### src/rtl/bmi_weight_range.sv
// bmi_weight_range
//
// Given an integer height h (metres) and a BMI category c, reports the
// inclusive weight range [w_min, w_max] (kg) whose BMI falls in c, using
// the floor-free definition lo(c)*h^2 <= w < hi(c)*h^2.
//
// The squaring and both bound multiplications share a single shift-add
// datapath:
//   SQR : h^2     8 iterations, one per bit of h
//   MLO : lo*h^2  5 iterations, one per bit of the 5-bit bound
//   MHI : hi*h^2  5 iterations
//
// busy and done are registered copies of the previous state. Each therefore
// appears one edge after the state that causes it:
//   - done rises 19 edges after a valid request is accepted
//   - done rises 1 edge after an invalid request is accepted
//   - busy and done are never high together
//
// Ports
//   clk       rising-edge clock
//   rst_n     asynchronous active-low reset
//   start     request pulse, sampled only in IDLE
//   height    height in integer metres (0 is invalid)
//   category  0 under, 1 normal, 2 over, 3 obese; 4..255 invalid
//   busy      request in progress
//   done      one-cycle completion pulse
//   w_min     smallest weight in the category, saturated to 255
//   w_max     largest weight in the category, saturated to 255
//   range_ok  saturated range is non-empty
//   error     last request was invalid
//
// The bound parameters must be non-zero and must fit in 5 bits (<= 31).

module bmi_weight_range #(
  parameter int unsigned T_UNDER = 18,
  parameter int unsigned T_OVER  = 25,
  parameter int unsigned T_OBESE = 30
) (
  input  logic       clk,
  input  logic       rst_n,
  input  logic       start,
  input  logic [7:0] height,
  input  logic [7:0] category,
  output logic       busy,
  output logic       done,
  output logic [7:0] w_min,
  output logic [7:0] w_max,
  output logic       range_ok,
  output logic       error
);

  // 31 * 255^2 < 2^21, so no product can overflow before saturation.
  localparam int unsigned PW = 21;

  localparam logic [4:0] BoundUnder = 5'(T_UNDER);
  localparam logic [4:0] BoundOver  = 5'(T_OVER);
  localparam logic [4:0] BoundObese = 5'(T_OBESE);

  localparam logic [PW-1:0] Sat = PW'(255);

  typedef enum logic [2:0] {
    StIdle,
    StSqr,
    StMlo,
    StMhi,
    StDone
  } state_e;

  state_e        state_q;
  logic [2:0]    cnt_q;
  logic [1:0]    cat_q;
  logic [15:0]   sq_q;
  logic [PW-1:0] mcand_q;
  logic [7:0]    mplier_q;
  logic [PW-1:0] acc_q;
  logic [PW-1:0] lo_prod_q;

  logic          busy_q;
  logic          done_q;
  logic [7:0]    w_min_q;
  logic [7:0]    w_max_q;
  logic          range_ok_q;
  logic          error_q;

  logic [PW-1:0] acc_step;
  logic [4:0]    lo_c;
  logic [4:0]    hi_c;
  logic          req_invalid;
  logic [PW-1:0] hi_m1;
  logic [7:0]    res_min;
  logic [7:0]    res_max;
  logic          res_ok;

  // One shift-add iteration: add the multiplicand when the current
  // multiplier LSB is set.
  always_comb begin
    acc_step = acc_q + (mplier_q[0] ? mcand_q : '0);
  end

  // Category bounds. hi for obese is unbounded. The MHI pass still runs so
  // that the latency does not depend on the category. Its product is ignored.
  always_comb begin
    lo_c = 5'd0;
    hi_c = BoundUnder;
    case (cat_q)
      2'd0: begin
        lo_c = 5'd0;
        hi_c = BoundUnder;
      end
      2'd1: begin
        lo_c = BoundUnder;
        hi_c = BoundOver;
      end
      2'd2: begin
        lo_c = BoundOver;
        hi_c = BoundObese;
      end
      default: begin
        lo_c = BoundObese;
        hi_c = BoundObese;
      end
    endcase
  end

  always_comb begin
    req_invalid = (height == 8'd0) || (category > 8'd3);
  end

  // Result formation during the last MHI iteration. acc_step holds hi*h^2
  // at that point.
  always_comb begin
    hi_m1   = acc_step - PW'(1);
    res_min = 8'd255;
    res_max = 8'd255;
    res_ok  = 1'b0;

    if (lo_prod_q <= Sat) begin
      res_ok  = 1'b1;
      res_min = lo_prod_q[7:0];

      if (cat_q == 2'd3) begin
        res_max = 8'd255;
      end else if (hi_m1 > Sat) begin
        res_max = 8'd255;
      end else begin
        res_max = hi_m1[7:0];
      end
    end
  end

  always_ff @(posedge clk or negedge rst_n) begin
    if (!rst_n) begin
      state_q    <= StIdle;
      cnt_q      <= '0;
      cat_q      <= '0;
      sq_q       <= '0;
      mcand_q    <= '0;
      mplier_q   <= '0;
      acc_q      <= '0;
      lo_prod_q  <= '0;
      busy_q     <= 1'b0;
      done_q     <= 1'b0;
      w_min_q    <= '0;
      w_max_q    <= '0;
      range_ok_q <= 1'b0;
      error_q    <= 1'b0;
    end else begin
      busy_q <= (state_q == StSqr) || (state_q == StMlo) || (state_q == StMhi);
      done_q <= (state_q == StDone);

      case (state_q)
        StIdle: begin
          if (start) begin
            if (req_invalid) begin
              w_min_q    <= '0;
              w_max_q    <= '0;
              range_ok_q <= 1'b0;
              error_q    <= 1'b1;
              state_q    <= StDone;
            end else begin
              cat_q    <= category[1:0];
              mcand_q  <= PW'(height);
              mplier_q <= height;
              acc_q    <= '0;
              cnt_q    <= '0;
              state_q  <= StSqr;
            end
          end
        end

        StSqr: begin
          if (cnt_q == 3'd7) begin
            sq_q     <= acc_step[15:0];
            mcand_q  <= acc_step;
            mplier_q <= {3'b000, lo_c};
            acc_q    <= '0;
            cnt_q    <= '0;
            state_q  <= StMlo;
          end else begin
            acc_q    <= acc_step;
            mcand_q  <= mcand_q << 1;
            mplier_q <= mplier_q >> 1;
            cnt_q    <= cnt_q + 3'd1;
          end
        end

        StMlo: begin
          if (cnt_q == 3'd4) begin
            lo_prod_q <= acc_step;
            mcand_q   <= PW'(sq_q);
            mplier_q  <= {3'b000, hi_c};
            acc_q     <= '0;
            cnt_q     <= '0;
            state_q   <= StMhi;
          end else begin
            acc_q    <= acc_step;
            mcand_q  <= mcand_q << 1;
            mplier_q <= mplier_q >> 1;
            cnt_q    <= cnt_q + 3'd1;
          end
        end

        StMhi: begin
          if (cnt_q == 3'd4) begin
            w_min_q    <= res_min;
            w_max_q    <= res_max;
            range_ok_q <= res_ok;
            error_q    <= 1'b0;
            cnt_q      <= '0;
            state_q    <= StDone;
          end else begin
            acc_q    <= acc_step;
            mcand_q  <= mcand_q << 1;
            mplier_q <= mplier_q >> 1;
            cnt_q    <= cnt_q + 3'd1;
          end
        end

        StDone: begin
          state_q <= StIdle;
        end

        default: begin
          state_q <= StIdle;
        end
      endcase
    end
  end

  assign busy     = busy_q;
  assign done     = done_q;
  assign w_min    = w_min_q;
  assign w_max    = w_max_q;
  assign range_ok = range_ok_q;
  assign error    = error_q;

endmodule

### config.mk
export PLATFORM = ihp-sg13g2
export DESIGN_NAME = bmi_weight_range
export DESIGN_NICKNAME = d
export VERILOG_FILES = /design/src/rtl/bmi_weight_range.sv
export SDC_FILE = /design/constraint.sdc
export NUM_CORES = 1
export LEC_CHECK = 0
export BUFFER_PORTS_ARGS = -buffer_cell sg13g2_buf_2
export CAP_MARGIN = 40
export CORE_MARGIN = 35
export CORE_UTILIZATION = 46
export CTS_CLUSTER_SIZE = 7
export DETAILED_ROUTE_END_ITERATION = 8
export HOLD_SLACK_MARGIN = 0.02
export SLEW_MARGIN = 10
export SYNTH_ARGS = -nofsm -noshare
export SYNTH_HDL_FRONTEND = slang
export SYNTH_SLANG_ARGS = --single-unit
### constraint.sdc
create_clock -name clk -period 2.55 [get_ports clk]
set_input_delay 0.255 -clock clk [delete_from_list [all_inputs] [get_ports clk]]
set_output_delay 0.255 -clock clk [all_outputs]
set_load 0.02 [all_outputs]
# --- Word level (Yosys, flattened, before mapping) ---
# Index checks and enable logic that the tools add are counted.
op_classes:
  eq_ne: 16
  n_reduce_logical: 17
  n_addsub: 3
  n_mux: 51
  n_bitwise: 1
  order_cmp: 3
op_table:
  columns: ["cell", "n"]
  rows:
  - ["2-to-1 mux 21 bit", 11]
  - ["case mux 21 bit (4 select lines)", 2]
  - ["2-to-1 mux 8 bit", 11]
  - ["case mux 8 bit (2 select lines)", 2]
  - ["case mux 8 bit (4 select lines)", 1]
  - ["2-to-1 mux 3 bit", 9]
  - ["adder 21 bit", 1]
  - ["> comparator 21 x 8 -> 1 bit, second input constant", 1]
  - ["less-or-equal comparator 21 x 8 -> 1 bit, second input constant", 1]
  - ["subtractor 21 x 1 -> 21 bit, second input constant", 1]
  - ["case mux 5 bit (3 select lines)", 1]
  - ["2-to-1 mux 7 bit", 2]
  - ["case mux 3 bit (4 select lines)", 1]
  - ["AND reduction 4 bit", 3]
  - ["equality test 3 bit, second input constant", 3]
  - ["case mux 3 bit (3 select lines)", 1]
  - ["> comparator 8 x 2 -> 1 bit, second input constant", 1]
  - ["logical NOT 8 bit", 1]
  - ["!= test 2 bit, second input constant", 4]
  - ["case mux 4 bit (2 select lines)", 1]
  - ["2-to-1 mux 1 bit", 7]
  - ["equality test 3 x 2 -> 1 bit, second input constant", 2]
  - ["!= test 2 x 1 -> 1 bit, second input constant", 3]
  - ["AND reduction 3 bit", 2]
  - ["14 further kinds", 19]
totals:
  input_bits: 19
  elab_cells: 105
  output_inout_bits: 20
  ff_bits: 115

# --- Longest topological paths before layout ---
# Gate-level depths: netlist of the first run.
logic_depth:
  ltp_word: 9
  depth_mapped: 14
  mapped_depth_nobuf: 10

# --- Worst setup path before layout of the first run ---
# No wires, ideal clock.
synth_path:
  path_kind: "register -> register"
  from: "register acc_q[0]"
  to: "register w_max_q[3] (netlist: w_max[3])"
  path_stages_with_launch: 13
  setup_time_ps: 135
  arrival_time_ps: 1779
  path_slack_ps: 636
  path_buffers: 2
  path_cell_list: "dfrbpq_1 > buf_16 > nand3_1 > a221oi_1 > a21oi_1 > mux2_2 > xnor2_1 > and3_1 > buf_2 > nand3_1 > xor2_1 > nor4_1 > a22oi_1"
synth_via:
  elab_chain_cells: 8
synth_rtl:
  columns: ["element", "line", "source"]
  rows:
  - ["start, declared", "75", "logic [PW-1:0] acc_q;"]
  - ["start signal, assigned", "200", "acc_q <= acc_step;"]
  - ["start signal, assigned", "216", "acc_q <= acc_step;"]
  - ["start signal, assigned", "232", "acc_q <= acc_step;"]
  - ["adder 21 bit *", "97", "acc_step = acc_q + (mplier_q[0] ? mcand_q : '0);"]
  - ["subtractor 21 x 1 -> 21 bit *", "132", "hi_m1 = acc_step - PW'(1);"]
  - ["> comparator 21 x 8 -> 1 bit", "143", "end else if (hi_m1 > Sat) begin"]
  - ["2-to-1 mux 8 bit *", "143", null]
  - ["2-to-1 mux 8 bit *", "141", "if (cat_q == 2'd3) begin"]
  - ["2-to-1 mux 8 bit *", "137", "if (lo_prod_q <= Sat) begin"]
  - ["2-to-1 mux 8 bit *", "224", "if (cnt_q == 3'd4) begin"]
  - ["case mux 8 bit (2 select lines) *", "171", "case (state_q)"]
  - ["end signal, assigned", "226", "w_max_q <= res_max;"]
  - ["end, declared", "81", "logic [7:0] w_max_q;"]
# Mark *: on every way between the ends. The rest lies on a longest branch, timed or not. The select of a mux whose other input is x is not followed.
# A chain may end at the register's enable or synchronous reset.

# --- Worst setup path after layout of the first run ---
layout_path:
  from: "register mplier_q[0]"
  to: "register w_max_q[6] (netlist: w_max[6])"
layout_via:
  elab_chain_cells: 9
layout_rtl:
  columns: ["element", "line", "source"]
  rows:
  - ["start, declared", "74", "logic [7:0] mplier_q;"]
  - ["start signal, assigned", "183", "mplier_q <= height;"]
  - ["start signal, assigned", "195", "mplier_q <= {3'b000, lo_c};"]
  - ["start signal, assigned", "202", "mplier_q <= mplier_q >> 1;"]
  - ["2-to-1 mux 21 bit *", "97", null]
  - ["adder 21 bit *", "97", null]
  - ["subtractor 21 x 1 -> 21 bit *", "132", null]
  - ["> comparator 21 x 8 -> 1 bit", "143", null]
  - ["2-to-1 mux 8 bit *", "143", null]
  - ["2-to-1 mux 8 bit *", "141", null]
  - ["2-to-1 mux 8 bit *", "137", null]
  - ["2-to-1 mux 8 bit *", "224", null]
  - ["case mux 8 bit (2 select lines) *", "171", null]
# Marks and branches as above.

==> qor_table.md, run 1 <==
| Parameter | Reported | Unit |
|---|---|---|
| Non-Filler Cell Area, Final | 15800 | um2 |
| Cell with the largest stage delay on the worst path | sg13g2_nor4_1 | - |
| Fmax | 424 | MHz |
| Count of cells along the worst hold path | 2 | - |
| Placed inst area | 14200 | um2 |
| Synth Instances | 976 | - |
| Post-Syn Area per Cell | 14.5 | um2 |
| Tcrit/Tclk final | 92.4 | % |
| Detail Placement HPWL | 23.2 | mm |
| Critical Path, Cell by Cell | buf_2 -> buf_8 -> nand3b_1 -> nand3b_1 -> and3_1 -> or4_1 -> o21ai_1 -> a22oi_1 -> o21ai_1 -> xnor2_1 -> buf_1 -> nor4_1 -> o21ai_1 | - |
| Tapcell Cnt | 0 | - |
| Post-CTS repair timing setup buffer count | 0 | - |
| Boundary Pins | 39 | - |
| Fin. max-slew vios | 0 | - |
| CTS-repair resized insts | 0 | - |
| Post-Route Setup TNS | 0 | ns |
| Worst Tran Pin Value | 0.604 | ns |
| Req. time, crit path | 2.78 | ns |
| Initial standard-cell utilization of the core | 47.5 | % |
| Detailed-routing wirelength on Metal2 | 15.6 | mm |
| Net switching power | 1.71 | mW |
| Design Power | 6.80 | mW |
| Tot GR Track Use | 6.52 | % |
| Sequential power share | 42.8 | % |
| CP arrival | 2.59 | ns |
| Hold-fix buffers at CTS | 0 | - |
| Max-capacitance violation count | 0 | - |
| Root buffer selected by CTS | sg13g2_buf_8 | - |
| Final hold violations | 0 | - |
| Min Clock Period, post-route | 2.36 | ns |
| Count of input and output buffers | 38 | - |
| Global routing usage on Metal4 | 0.0351 | % |
| Via count normalized by instance count | 6.67 | - |
| Critical-path maximum fanout | 8 | - |
| Peak supply drop | 5.63 | mV |
| Core area | 29700 | um2 |
| Average wire per cell in the routed design | 27.7 | um |
| Routed WL | 30.3 | mm |
| Skew final | 0.00659 | ns |
| Clock network power share | 38.3 | % |
| Grt total ovfl | 0 | - |
| CP startpoint kind | flop | - |
| Worst hold endpoint | cat_q[0] | - |
| Top FF cell, synth | sg13g2_dfrbpq_1 | - |
| Total length of routed Metal3 wires | 14.0 | mm |
| Via count of the routed design | 7299 | - |
| CTS max path bufs | 3 | - |
| HP Start | category[0] | - |
| GR Layer Usage Metal3 | 10.8 | % |
| Length of routed Metal4 wiring | 782 | um |
| Wire length of the first global-routing pass | 47.6 | mm |
| Cts bufs inserted | 49 | - |
| CTS H-Tree Depth | 5 | - |
| Layout overhead on the synthesized area | 11.9 | % |
| Placed cell count | 1032 | - |
| Logic pwr share | 18.9 | % |
| Detail Route Antenna Nets | 0 | - |
| FF-to-FF setup slack | 0.19 | ns |
| Number of global-route vias before repair | 7315 | - |
| Antenna violations before repair | 0 | - |
| Reg-to-reg endpoint | w_max[6] | - |
| Areal power density over the cells | 430 | nW/um2 |
| Static Leak | 956 | nW |
| Pin count of the biggest net entering global routing | 17 | - |
| Ant diodes | 0 | - |
| Pins over their fanout limit | 1 | - |
| Sequential fraction of the synthesis area | 39.9 | % |
| Width of the die | 245 | um |
| Worst slew slack as a fraction of its limit | 75.9 | % |
| Fillcell total | 1719 | - |
| Most heavily used metal layer in global routing | Metal2 | - |
| Outcome | finished, violations left | - |
| First-pass detailed-route iteration total | 4 | - |
| Post-synthesis net count | 995 | - |
| Number of placement rows | 45 | - |
| Switching part of the total power | 25.2 | % |
| Multi-input combinational cell area | 7150 | um2 |
| Storage element area | 5630 | um2 |
| Final estimated routing congestion in global placement | 0.472 | - |
| Path category of the worst min-delay check | in -> reg | - |
| Final routed DRC violation total | 0 | - |
| Crit path largest cell delay | 0.28 | ns |
| Count of routing violations after the opening detailed-route iteration | 400 | - |
| Die area | 60100 | um2 |
| Post-synthesis register bit count | 115 | - |
| Fin nets | 1102 | - |
| Critical path type | reg -> reg | - |
| Fraction of layout cells with a size suffix above 1 | 9.87 | % |
| Height of the chip | 245 | um |
| Clk sinks | 115 | - |
| Clock latency on the worst-skew pair | 0.36 | ns |
| Most frequent cells in the layout | 136 x sg13g2_o21ai_1, 131 x sg13g2_nand2_1, 115 x sg13g2_dfrbpq_1, 110 x sg13g2_buf_1, 63 x sg13g2_nor2_1 | - |
| Synthesized area | 14100 | um2 |
| Metal2 capacity usage during global routing | 15.7 | % |
| Most common cell after layout, fill and taps aside | sg13g2_o21ai_1 | - |
| Yosys warning count | 1 | - |
| RSZ-0062 raised after global routing | false | - |
| Top cells by area, synth | sg13g2_dfrbpq_1 40%, sg13g2_o21ai_1 8.7%, sg13g2_nand2_1 6.7% | - |
| Setup violation total in the final timing report | 0 | - |
| Violations in the final reports | max-fanout violations | - |
| Depth of the most critical reg-to-reg path | 13 | - |
| Cell-internal power | 5.09 | mW |
| Crit Reg-Reg Startpoint | mplier_q[0] | - |
| Yosys cell types | 37 | - |
| Type of element capturing the critical path | flop | - |
| Register clock-pin slew on the reported worst setup and hold paths | 0.02 | ns |
| Cell accounting for the most synthesized area | sg13g2_dfrbpq_1 | - |
| Portion of synthesized cell area occupied by the leading cell type | 39.9 | % |
| Clock tree from TritonCTS | done | - |
| CP dominant cell by count | sg13g2_o21ai_1 | - |
| Non-Filler Instances | 1094 | - |
[critical path, delay by kind of cell, from the launching register on]
family	cells	cell delay (ns)
AOI/OAI and AO/OA	4	0.57
and+or+nand+nor	5	0.87
DFF	1	0.24
buffers and inverters	3	0.41
xor gates and xnor gates	1	0.14
[routing by layer]
metal | vias up | share of wire (%)
Metal1 | 3725 | -
Metal2 | 3431 | 51
Metal3 | 143 | 46
Metal4 | 0 | 2.6
Metal5 | - | 0
[cell usage after synthesis (14+ instances only)]
| cell | n |
|---|---|
| sg13g2_xor2_1 | 20 |
| sg13g2_buf_2 | 18 |
| sg13g2_nand2_1 | 131 |
| sg13g2_nor4_1 | 14 |
| sg13g2_nor3_1 | 22 |
| sg13g2_nor2_1 | 63 |
| sg13g2_a22oi_1 | 41 |
| sg13g2_a21o_1 | 33 |
| sg13g2_and2_1 | 26 |
| sg13g2_buf_1 | 55 |
| sg13g2_nand4_1 | 18 |
| sg13g2_xnor2_1 | 21 |
| sg13g2_nand3_1 | 27 |
| sg13g2_nor2b_1 | 17 |
| sg13g2_a221oi_1 | 28 |
| sg13g2_inv_1 | 37 |
| sg13g2_dfrbpq_1 | 115 |
| sg13g2_buf_8 | 16 |
| sg13g2_o21ai_1 | 136 |
| sg13g2_a21oi_1 | 51 |
[cells by family after synthesis]
kind of cell    share of synthesized area [%]
simple gates                             23.0
compound gates                           21.4
buf+inv                                  9.48
flops                                    39.9
xor+xnor                                 4.21
mux                                      1.97
[worst max path at each step]
stage / startpoint / endpoint / cells after the start
floorplan: acc_q[0] / w_max[3] / 12
global placement: mplier_q[0] / w_max[6] / 13
detailed placement: mplier_q[0] / w_max[6] / 13
CTS: mplier_q[0] / w_max[6] / 13
global route: mplier_q[0] / w_max[0] / 14
finish: mplier_q[0] / w_max[6] / 13
[power groups by stage]
stage	Combinational [mW]	Sequential (mW)	Clock (mW)
after floorplan	1.08	2.82	0
after global placement	1.24	2.92	0
after detailed placement	1.25	2.93	0
after CTS	1.27	2.91	2.61
after global routing	1.42	2.93	2.72
final	1.28	2.91	2.60
[cell type report]
cell class / count / area share, %
multi-input cells: 723 / 45.3
flip-flops and latches: 115 / 35.7
clock inverters: 13 / 0.448
inverters: 38 / 1.32
clock buffers: 49 / 9.52
repair buffers: 156 / 7.79
[state kept, by name, summed over array words and instances, names as in the netlist]
signal     cells
w_max          8
busy           1
mcand_q       21
acc_q         21
w_min          8
done           1
error          1
cnt_q          3
state_q        3
sq_q          16
lo_prod_q     21
mplier_q       8
cat_q          2
range_ok       1
[metrics by stage]
stage                     hold slack, ns  utilization (%)  setup WS (ns)
after floorplan                    0.262                -          0.636
final                             0.0937             53.2          0.193
after detailed placement           0.279             47.9          0.219
after CTS                         0.0824             53.2          0.205
after global routing              0.0715             53.2         0.0107
after global placement             0.273             47.9          0.211
Power figures use the tool's default switching activity.
==> run 2: changes to the inputs <==
--- a/config.mk
+++ b/config.mk
@@ -6,9 +6,8 @@
 export NUM_CORES = 1
 export LEC_CHECK = 0
 export BUFFER_PORTS_ARGS = -buffer_cell sg13g2_buf_2
-export CAP_MARGIN = 40
 export CORE_MARGIN = 35
-export CORE_UTILIZATION = 46
+export CORE_UTILIZATION = 40
 export CTS_CLUSTER_SIZE = 7
 export DETAILED_ROUTE_END_ITERATION = 8
 export HOLD_SLACK_MARGIN = 0.02
==> qor_table.md, run 2 (synthesis gave the netlist of run 1 again) <==
| Parameter | Reported | Unit |
|---|---|---|
| Worst slew slack as a fraction of its limit | 74.5 | % |
| Violations in the final reports | max-fanout violations | - |
| Most heavily used metal layer in global routing | Metal2 | - |
| Fin. max-slew vios | 0 | - |
| Clk sinks | 115 | - |
| Ant diodes | 0 | - |
| Placed cell count | 1028 | - |
| Grt total ovfl | 0 | - |
| RSZ-0062 raised after global routing | true | - |
| Number of global-route vias before repair | 7432 | - |
| Storage element area | 5630 | um2 |
| Boundary Pins | 39 | - |
| GR Layer Usage Metal3 | 10.3 | % |
| Pin count of the biggest net entering global routing | 17 | - |
| Family of cells with the greatest summed delay on the critical path | simple AND/OR/NAND/NOR gates | - |
| CTS max path bufs | 3 | - |
| CP arrival | 2.58 | ns |
| Final estimated routing congestion in global placement | 0.480 | - |
| Fin nets | 1099 | - |
| Static Leak | 1220 | nW |
| CTS-repair resized insts | 0 | - |
| Average wire per cell in the routed design | 28.4 | um |
| Height of the chip | 258 | um |
| Non-Filler Cell Area, Final | 15800 | um2 |
| Crit path largest cell delay | 0.28 | ns |
| Peak supply drop | 9.45 | mV |
| Placed inst area | 14200 | um2 |
| Metal2 capacity usage during global routing | 14.9 | % |
| Areal power density over the cells | 433 | nW/um2 |
| Type of element capturing the critical path | flop | - |
| Most common cell after layout, fill and taps aside | sg13g2_o21ai_1 | - |
| Multi-input combinational cell area | 7150 | um2 |
| CTS H-Tree Depth | 5 | - |
| Req. time, crit path | 2.79 | ns |
| Layout overhead on the synthesized area | 11.7 | % |
| Post-Route Setup TNS | 0 | ns |
| Clock latency on the worst-skew pair | 0.37 | ns |
| Antenna violations before repair | 0 | - |
| CP startpoint kind | flop | - |
| Cts bufs inserted | 49 | - |
| Core area | 34100 | um2 |
| Global routing usage on Metal4 | 0.00647 | % |
| Register clock-pin slew on the reported worst setup and hold paths | 0.02 | ns |
| Final hold violations | 0 | - |
| Fraction of layout cells with a size suffix above 1 | 9.62 | % |
| Count of input and output buffers | 38 | - |
| Critical path type | reg -> reg | - |
| Most frequent cells in the layout | 136 x sg13g2_o21ai_1, 131 x sg13g2_nand2_1, 115 x sg13g2_dfrbpq_1, 110 x sg13g2_buf_1, 63 x sg13g2_nor2_1 | - |
| Outcome | finished, violations left | - |
| Worst-case hold slack | 0.0862 | ns |
| Cell with the largest stage delay on the worst path | sg13g2_xor2_1 | - |
| Tapcell Cnt | 0 | - |
| Skew final | 0.0177 | ns |
| Critical-path maximum fanout | 8 | - |
| Utilization after layout | 46.3 | % |
| Fillcell total | 2101 | - |
| Number of placement rows | 48 | - |
| Die area | 66500 | um2 |
| Tcrit/Tclk final | 91.9 | % |
| Path category of the worst min-delay check | in -> reg | - |
| Pins over their fanout limit | 1 | - |
| Via count normalized by instance count | 6.73 | - |
| Count of routing violations after the opening detailed-route iteration | 413 | - |
| Max-capacitance violation count | 0 | - |
| Initial standard-cell utilization of the core | 41.5 | % |
| Via count of the routed design | 7344 | - |
| Detail Route Antenna Nets | 0 | - |
| Routed WL | 31.0 | mm |
| Detail Placement HPWL | 23.5 | mm |
| Final routed DRC violation total | 0 | - |
| Root buffer selected by CTS | sg13g2_buf_8 | - |
| Width of the die | 258 | um |
| Largest registers | acc_q x21, lo_prod_q x21, mcand_q x21 | - |
| Critical Path, Cell by Cell | buf_1 -> or2_1 -> and4_1 -> a22oi_1 -> o21ai_1 -> nand3_1 -> xor2_1 -> nand3_1 -> xor2_1 -> nor4_1 -> a22oi_1 | - |
| Clock tree from TritonCTS | done | - |
| Tot GR Track Use | 6.19 | % |
| Non-Filler Instances | 1091 | - |
| Crit path buffers/inverters | 1 | - |
| Setup violation total in the final timing report | 0 | - |
| Fmax | 427 | MHz |
| First-pass detailed-route iteration total | 4 | - |
| Worst Tran Pin Value | 0.638 | ns |
| Min Clock Period, post-route | 2.34 | ns |
| Wire length of the first global-routing pass | 48.6 | mm |
## run 2: cell types whose count changed in the layout (fill, tap and decap cells not counted), sizes merged
cell,delta
buf,-3
## run 2: through the flow
stage / power, mW / setup WS (ns)
6_report: 6.83 / 0.206
2_1_floorplan: 3.89 / 0.636
3_3_place_gp: 4.12 / 0.213
5_1_grt: 7.09 / -0.0208
4_1_cts: 6.78 / 0.147
3_5_place_dp: 4.14 / 0.166
## run 2: worst reg2reg max path: stages, from the launching register on
cell,delay (ns)
sg13g2_dfrbpq_1,0.21
sg13g2_buf_1,0.16
sg13g2_or2_1,0.11
sg13g2_and4_1,0.20
sg13g2_a22oi_1,0.17
sg13g2_o21ai_1,0.14
sg13g2_nand3_1,0.17
sg13g2_xor2_1,0.28
sg13g2_nand3_1,0.15
sg13g2_xor2_1,0.24
sg13g2_nor4_1,0.25
sg13g2_a22oi_1,0.11
## run 2: worst paths after layout
| kind | cells after the start | endpoint | slack [ns] | start |
|---|---|---|---|---|
| max in group asynchronous | 4 | sq_q[6] | 1.62 | rst_n |
| setup / recovery | 11 | w_max[5] | 0.21 | acc_q[2] |
| setup reg to reg | 11 | w_max[5] | 0.21 | acc_q[2] |
| min in group asynchronous | 1 | done | 0.13 | rst_n |
| hold reg to reg | 2 | acc_q[11] | 0.28 | acc_q[11] |
| hold / removal | 2 | cat_q[0] | 0.09 | category[0] |
## run 2: what timing repair did
action,in CTS,in global routing
endpoints found under the setup margin,0,7
hold buffers,0,0
setup buffers,0,1
## run 2: power breakdown
part           internal (mW)  switching (mW)  total, mW
registers               2.74           0.158       2.90
logic                  0.485           0.806       1.29
clock network           1.87           0.761       2.63
total                   5.10            1.73       6.83
## run 2: final cells by class
class	instances	area share, %
Clock buffer	49	9.53
Clock inverter	13	0.448
Inverter	38	1.32
Multi-Input combinational cell	723	45.3
Sequential cell	115	35.7
Timing Repair Buffer	153	7.69
## run 2: metal layers
metal,wire length [um],up-vias
Metal5,19,-
Metal4,782,2
Metal3,14400,155
Metal2,15800,3470
Metal1,-,3717
==> run 3: changes to the inputs <==
==> config.mk (replaced) <==
export PLATFORM = ihp-sg13g2
export DESIGN_NAME = bmi_weight_range
export DESIGN_NICKNAME = d
export VERILOG_FILES = /design/src/rtl/bmi_weight_range.sv
export SDC_FILE = /design/constraint.sdc
export NUM_CORES = 1
export LEC_CHECK = 0
export BUFFER_PORTS_ARGS = -buffer_cell sg13g2_buf_4
export CORE_MARGIN = 24
export CORE_UTILIZATION = 40
export CTS_CLUSTER_SIZE = 7
export DETAILED_ROUTE_END_ITERATION = 8
export HOLD_SLACK_MARGIN = 0.02
export SLEW_MARGIN = 15
export SYNTH_ARGS = -nofsm -noshare
export SYNTH_HDL_FRONTEND = slang
export SYNTH_SLANG_ARGS = --single-unit
==> qor_table.md, run 3 (synthesis gave the netlist of run 1 again) <==
| Parameter | Reported | Unit |
|---|---|---|
| Ant diodes | 0 | - |
| Max-capacitance violation count | 0 | - |
| Depth of the most critical reg-to-reg path | 10 | - |
| Min Clock Period, post-route | 2.35 | ns |
| CTS max path bufs | 3 | - |
| Initial standard-cell utilization of the core | 40.6 | % |
| Reg-to-reg endpoint | w_max[6] | - |
| Outcome | finished, violations left | - |
| Final routed DRC violation total | 0 | - |
| Setup violation total in the final timing report | 0 | - |
| CTS H-Tree Depth | 5 | - |
| Width of the die | 236 | um |
| Req. time, crit path | 2.79 | ns |
| Skew final | 0.00546 | ns |
| Count of cells along the worst hold path | 2 | - |
| Fmax | 426 | MHz |
| Boundary Pins | 39 | - |
| Final hold violations | 0 | - |
| Tapcell Cnt | 0 | - |
| FF-to-FF setup slack | 0.20 | ns |
| Multi-input combinational cell area | 7150 | um2 |
| Fin. max-slew vios | 0 | - |
| Layout overhead on the synthesized area | 13.4 | % |
| Peak supply drop | 5.45 | mV |
| Worst hold endpoint | cat_q[1] | - |
| Detail Route Antenna Nets | 0 | - |
| Clock network power share | 38.5 | % |
| Areal power density over the cells | 425 | nW/um2 |
| Average wire per cell in the routed design | 27.8 | um |
| CP arrival | 2.59 | ns |
| Most heavily used metal layer in global routing | Metal2 | - |
| Count of routing violations after the opening detailed-route iteration | 458 | - |
| Pin count of the biggest net entering global routing | 17 | - |
| RSZ-0062 raised after global routing | false | - |
| Tcrit/Tclk final | 92.0 | % |
| Worst Setup Slack, final | 0.203 | ns |
| Pins over their fanout limit | 1 | - |
| CTS-repair resized insts | 0 | - |
| Global routing usage on Metal4 | 0.0866 | % |
| Number of placement rows | 49 | - |
| Hold-fix buffers at CTS | 0 | - |
| Path category of the worst min-delay check | in -> reg | - |
| Antenna violations before repair | 0 | - |
| Number of global-route vias before repair | 7384 | - |
| Count of input and output buffers | 38 | - |
| Register clock-pin slew on the reported worst setup and hold paths | 0.02 | ns |
| Final estimated routing congestion in global placement | 0.482 | - |
| Height of the chip | 236 | um |
| Fillcell total | 2073 | - |
| Via count of the routed design | 7354 | - |
| Detail Placement HPWL | 23.3 | mm |
| Clk sinks | 115 | - |
| Placed inst area | 14400 | um2 |
| Most frequent cells in the layout | 136 x sg13g2_o21ai_1, 131 x sg13g2_nand2_1, 115 x sg13g2_dfrbpq_1, 111 x sg13g2_buf_1, 63 x sg13g2_nor2_1 | - |
| Sequential power share | 42.7 | % |
| Tot GR Track Use | 7.38 | % |
| Wire length of the first global-routing pass | 48.1 | mm |
| Type of element capturing the critical path | flop | - |
| Grt total ovfl | 0 | - |
| Core area | 34800 | um2 |
| GR Layer Usage Metal3 | 12.3 | % |
| Post-Route Setup TNS | 0 | ns |
| Critical path type | reg -> reg | - |
| Storage element area | 5630 | um2 |
| Largest registers | acc_q x21, lo_prod_q x21, mcand_q x21 | - |
| CP startpoint kind | flop | - |
| First-pass detailed-route iteration total | 4 | - |
| Worst Tran Pin Value | 0.383 | ns |
| Critical-path maximum fanout | 7 | - |
| Via count normalized by instance count | 6.72 | - |
| Die area | 55700 | um2 |
| Logic pwr share | 18.8 | % |
| Clock latency on the worst-skew pair | 0.37 | ns |
| Worst slew slack as a fraction of its limit | 84.7 | % |
| Root buffer selected by CTS | sg13g2_buf_8 | - |
| Violations in the final reports | max-fanout violations | - |
| Metal2 capacity usage during global routing | 17.6 | % |
| Fin nets | 1103 | - |
| Non-Filler Cell Area, Final | 16000 | um2 |
| Net switching power | 1.70 | mW |
| HP Start | category[1] | - |
| Worst Setup Slack post-DPL | 0.177 | ns |
| Switching part of the total power | 24.9 | % |
| Static Leak | 1270 | nW |
| Crit Reg-Reg Startpoint | mcand_q[3] | - |
| Cts bufs inserted | 49 | - |
| Cell-internal power | 5.11 | mW |
| Fraction of layout cells with a size suffix above 1 | 9.86 | % |
| Routed WL | 30.5 | mm |
| Clock tree from TritonCTS | done | - |
| Most common cell after layout, fill and taps aside | sg13g2_o21ai_1 | - |
[run 3: changes by cell type in the layout (fill, tap and decap cells not counted), sizes merged]
cell,previous run,this run
buf,202,206
[run 3: power groups by stage]
stage / Combinational [mW] / Clock (mW) / Sequential, mW
final: 1.28 / 2.62 / 2.91
after global routing: 1.42 / 2.75 / 2.93
after CTS: 1.22 / 2.64 / 2.90
after detailed placement: 1.21 / 0 / 2.92
after global placement: 1.21 / 0 / 2.92
after floorplan: 1.08 / 0 / 2.82
[run 3: area by class of cell]
class                      count  area share [%]
multi-input combinational    723            44.6
timing repair buffer         157            9.05
clock buffer                  49            9.39
sequential                   115            35.2
inverter                      38            1.30
clock inverter                13           0.442
[run 3: how the worst max path moves through the flow]
stage / from / end / slack (ns)
global route: acc_q[3] / w_max[6] / 0.003
finish: mcand_q[3] / w_max[6] / 0.20
detailed placement: acc_q[3] / w_max[2] / 0.18
global placement: mplier_q[0] / w_max[7] / 0.24
floorplan: acc_q[0] / w_max[3] / 0.64
CTS: acc_q[3] / w_max[5] / 0.13
[run 3: stage by stage]
step / total power [mW] / utilization, % / hold slack [ns] / cells
5_1_grt: 7.10 / 46.1 / 0.0552 / 1095
6_report: 6.81 / 46.1 / 0.0850 / 1095
3_5_place_dp: 4.13 / 41.5 / 0.277 / 1032
3_3_place_gp: 4.13 / 41.5 / 0.273 / 1032
4_1_cts: 6.77 / 46.0 / 0.0691 / 1094
2_1_floorplan: 3.89 / - / 0.262 / 976
[run 3: per-layer routing]
| metal | wire [um] | up-vias |
|---|---|---|
| Metal5 | 41 | - |
| Metal2 | 15300 | 3452 |
| Metal3 | 14100 | 181 |
| Metal4 | 1050 | 5 |
| Metal1 | - | 3716 |
[run 3: critical path: stages (launching register included)]
cell             delay [ns]
sg13g2_dfrbpq_1        0.25
sg13g2_a21oi_1         0.11
sg13g2_o21ai_1         0.19
sg13g2_a22oi_1         0.29
sg13g2_a21oi_2         0.12
sg13g2_o21ai_1         0.24
sg13g2_mux2_2          0.25
sg13g2_a221oi_1        0.19
sg13g2_nand4_1         0.21
sg13g2_nor4_1          0.28
sg13g2_o21ai_1         0.10
[run 3: what timing repair did]
action | in CTS | in global routing
endpoints found under the hold margin | 0 | 0
setup buffers | 0 | 1
setup endpoints to repair | 0 | 7
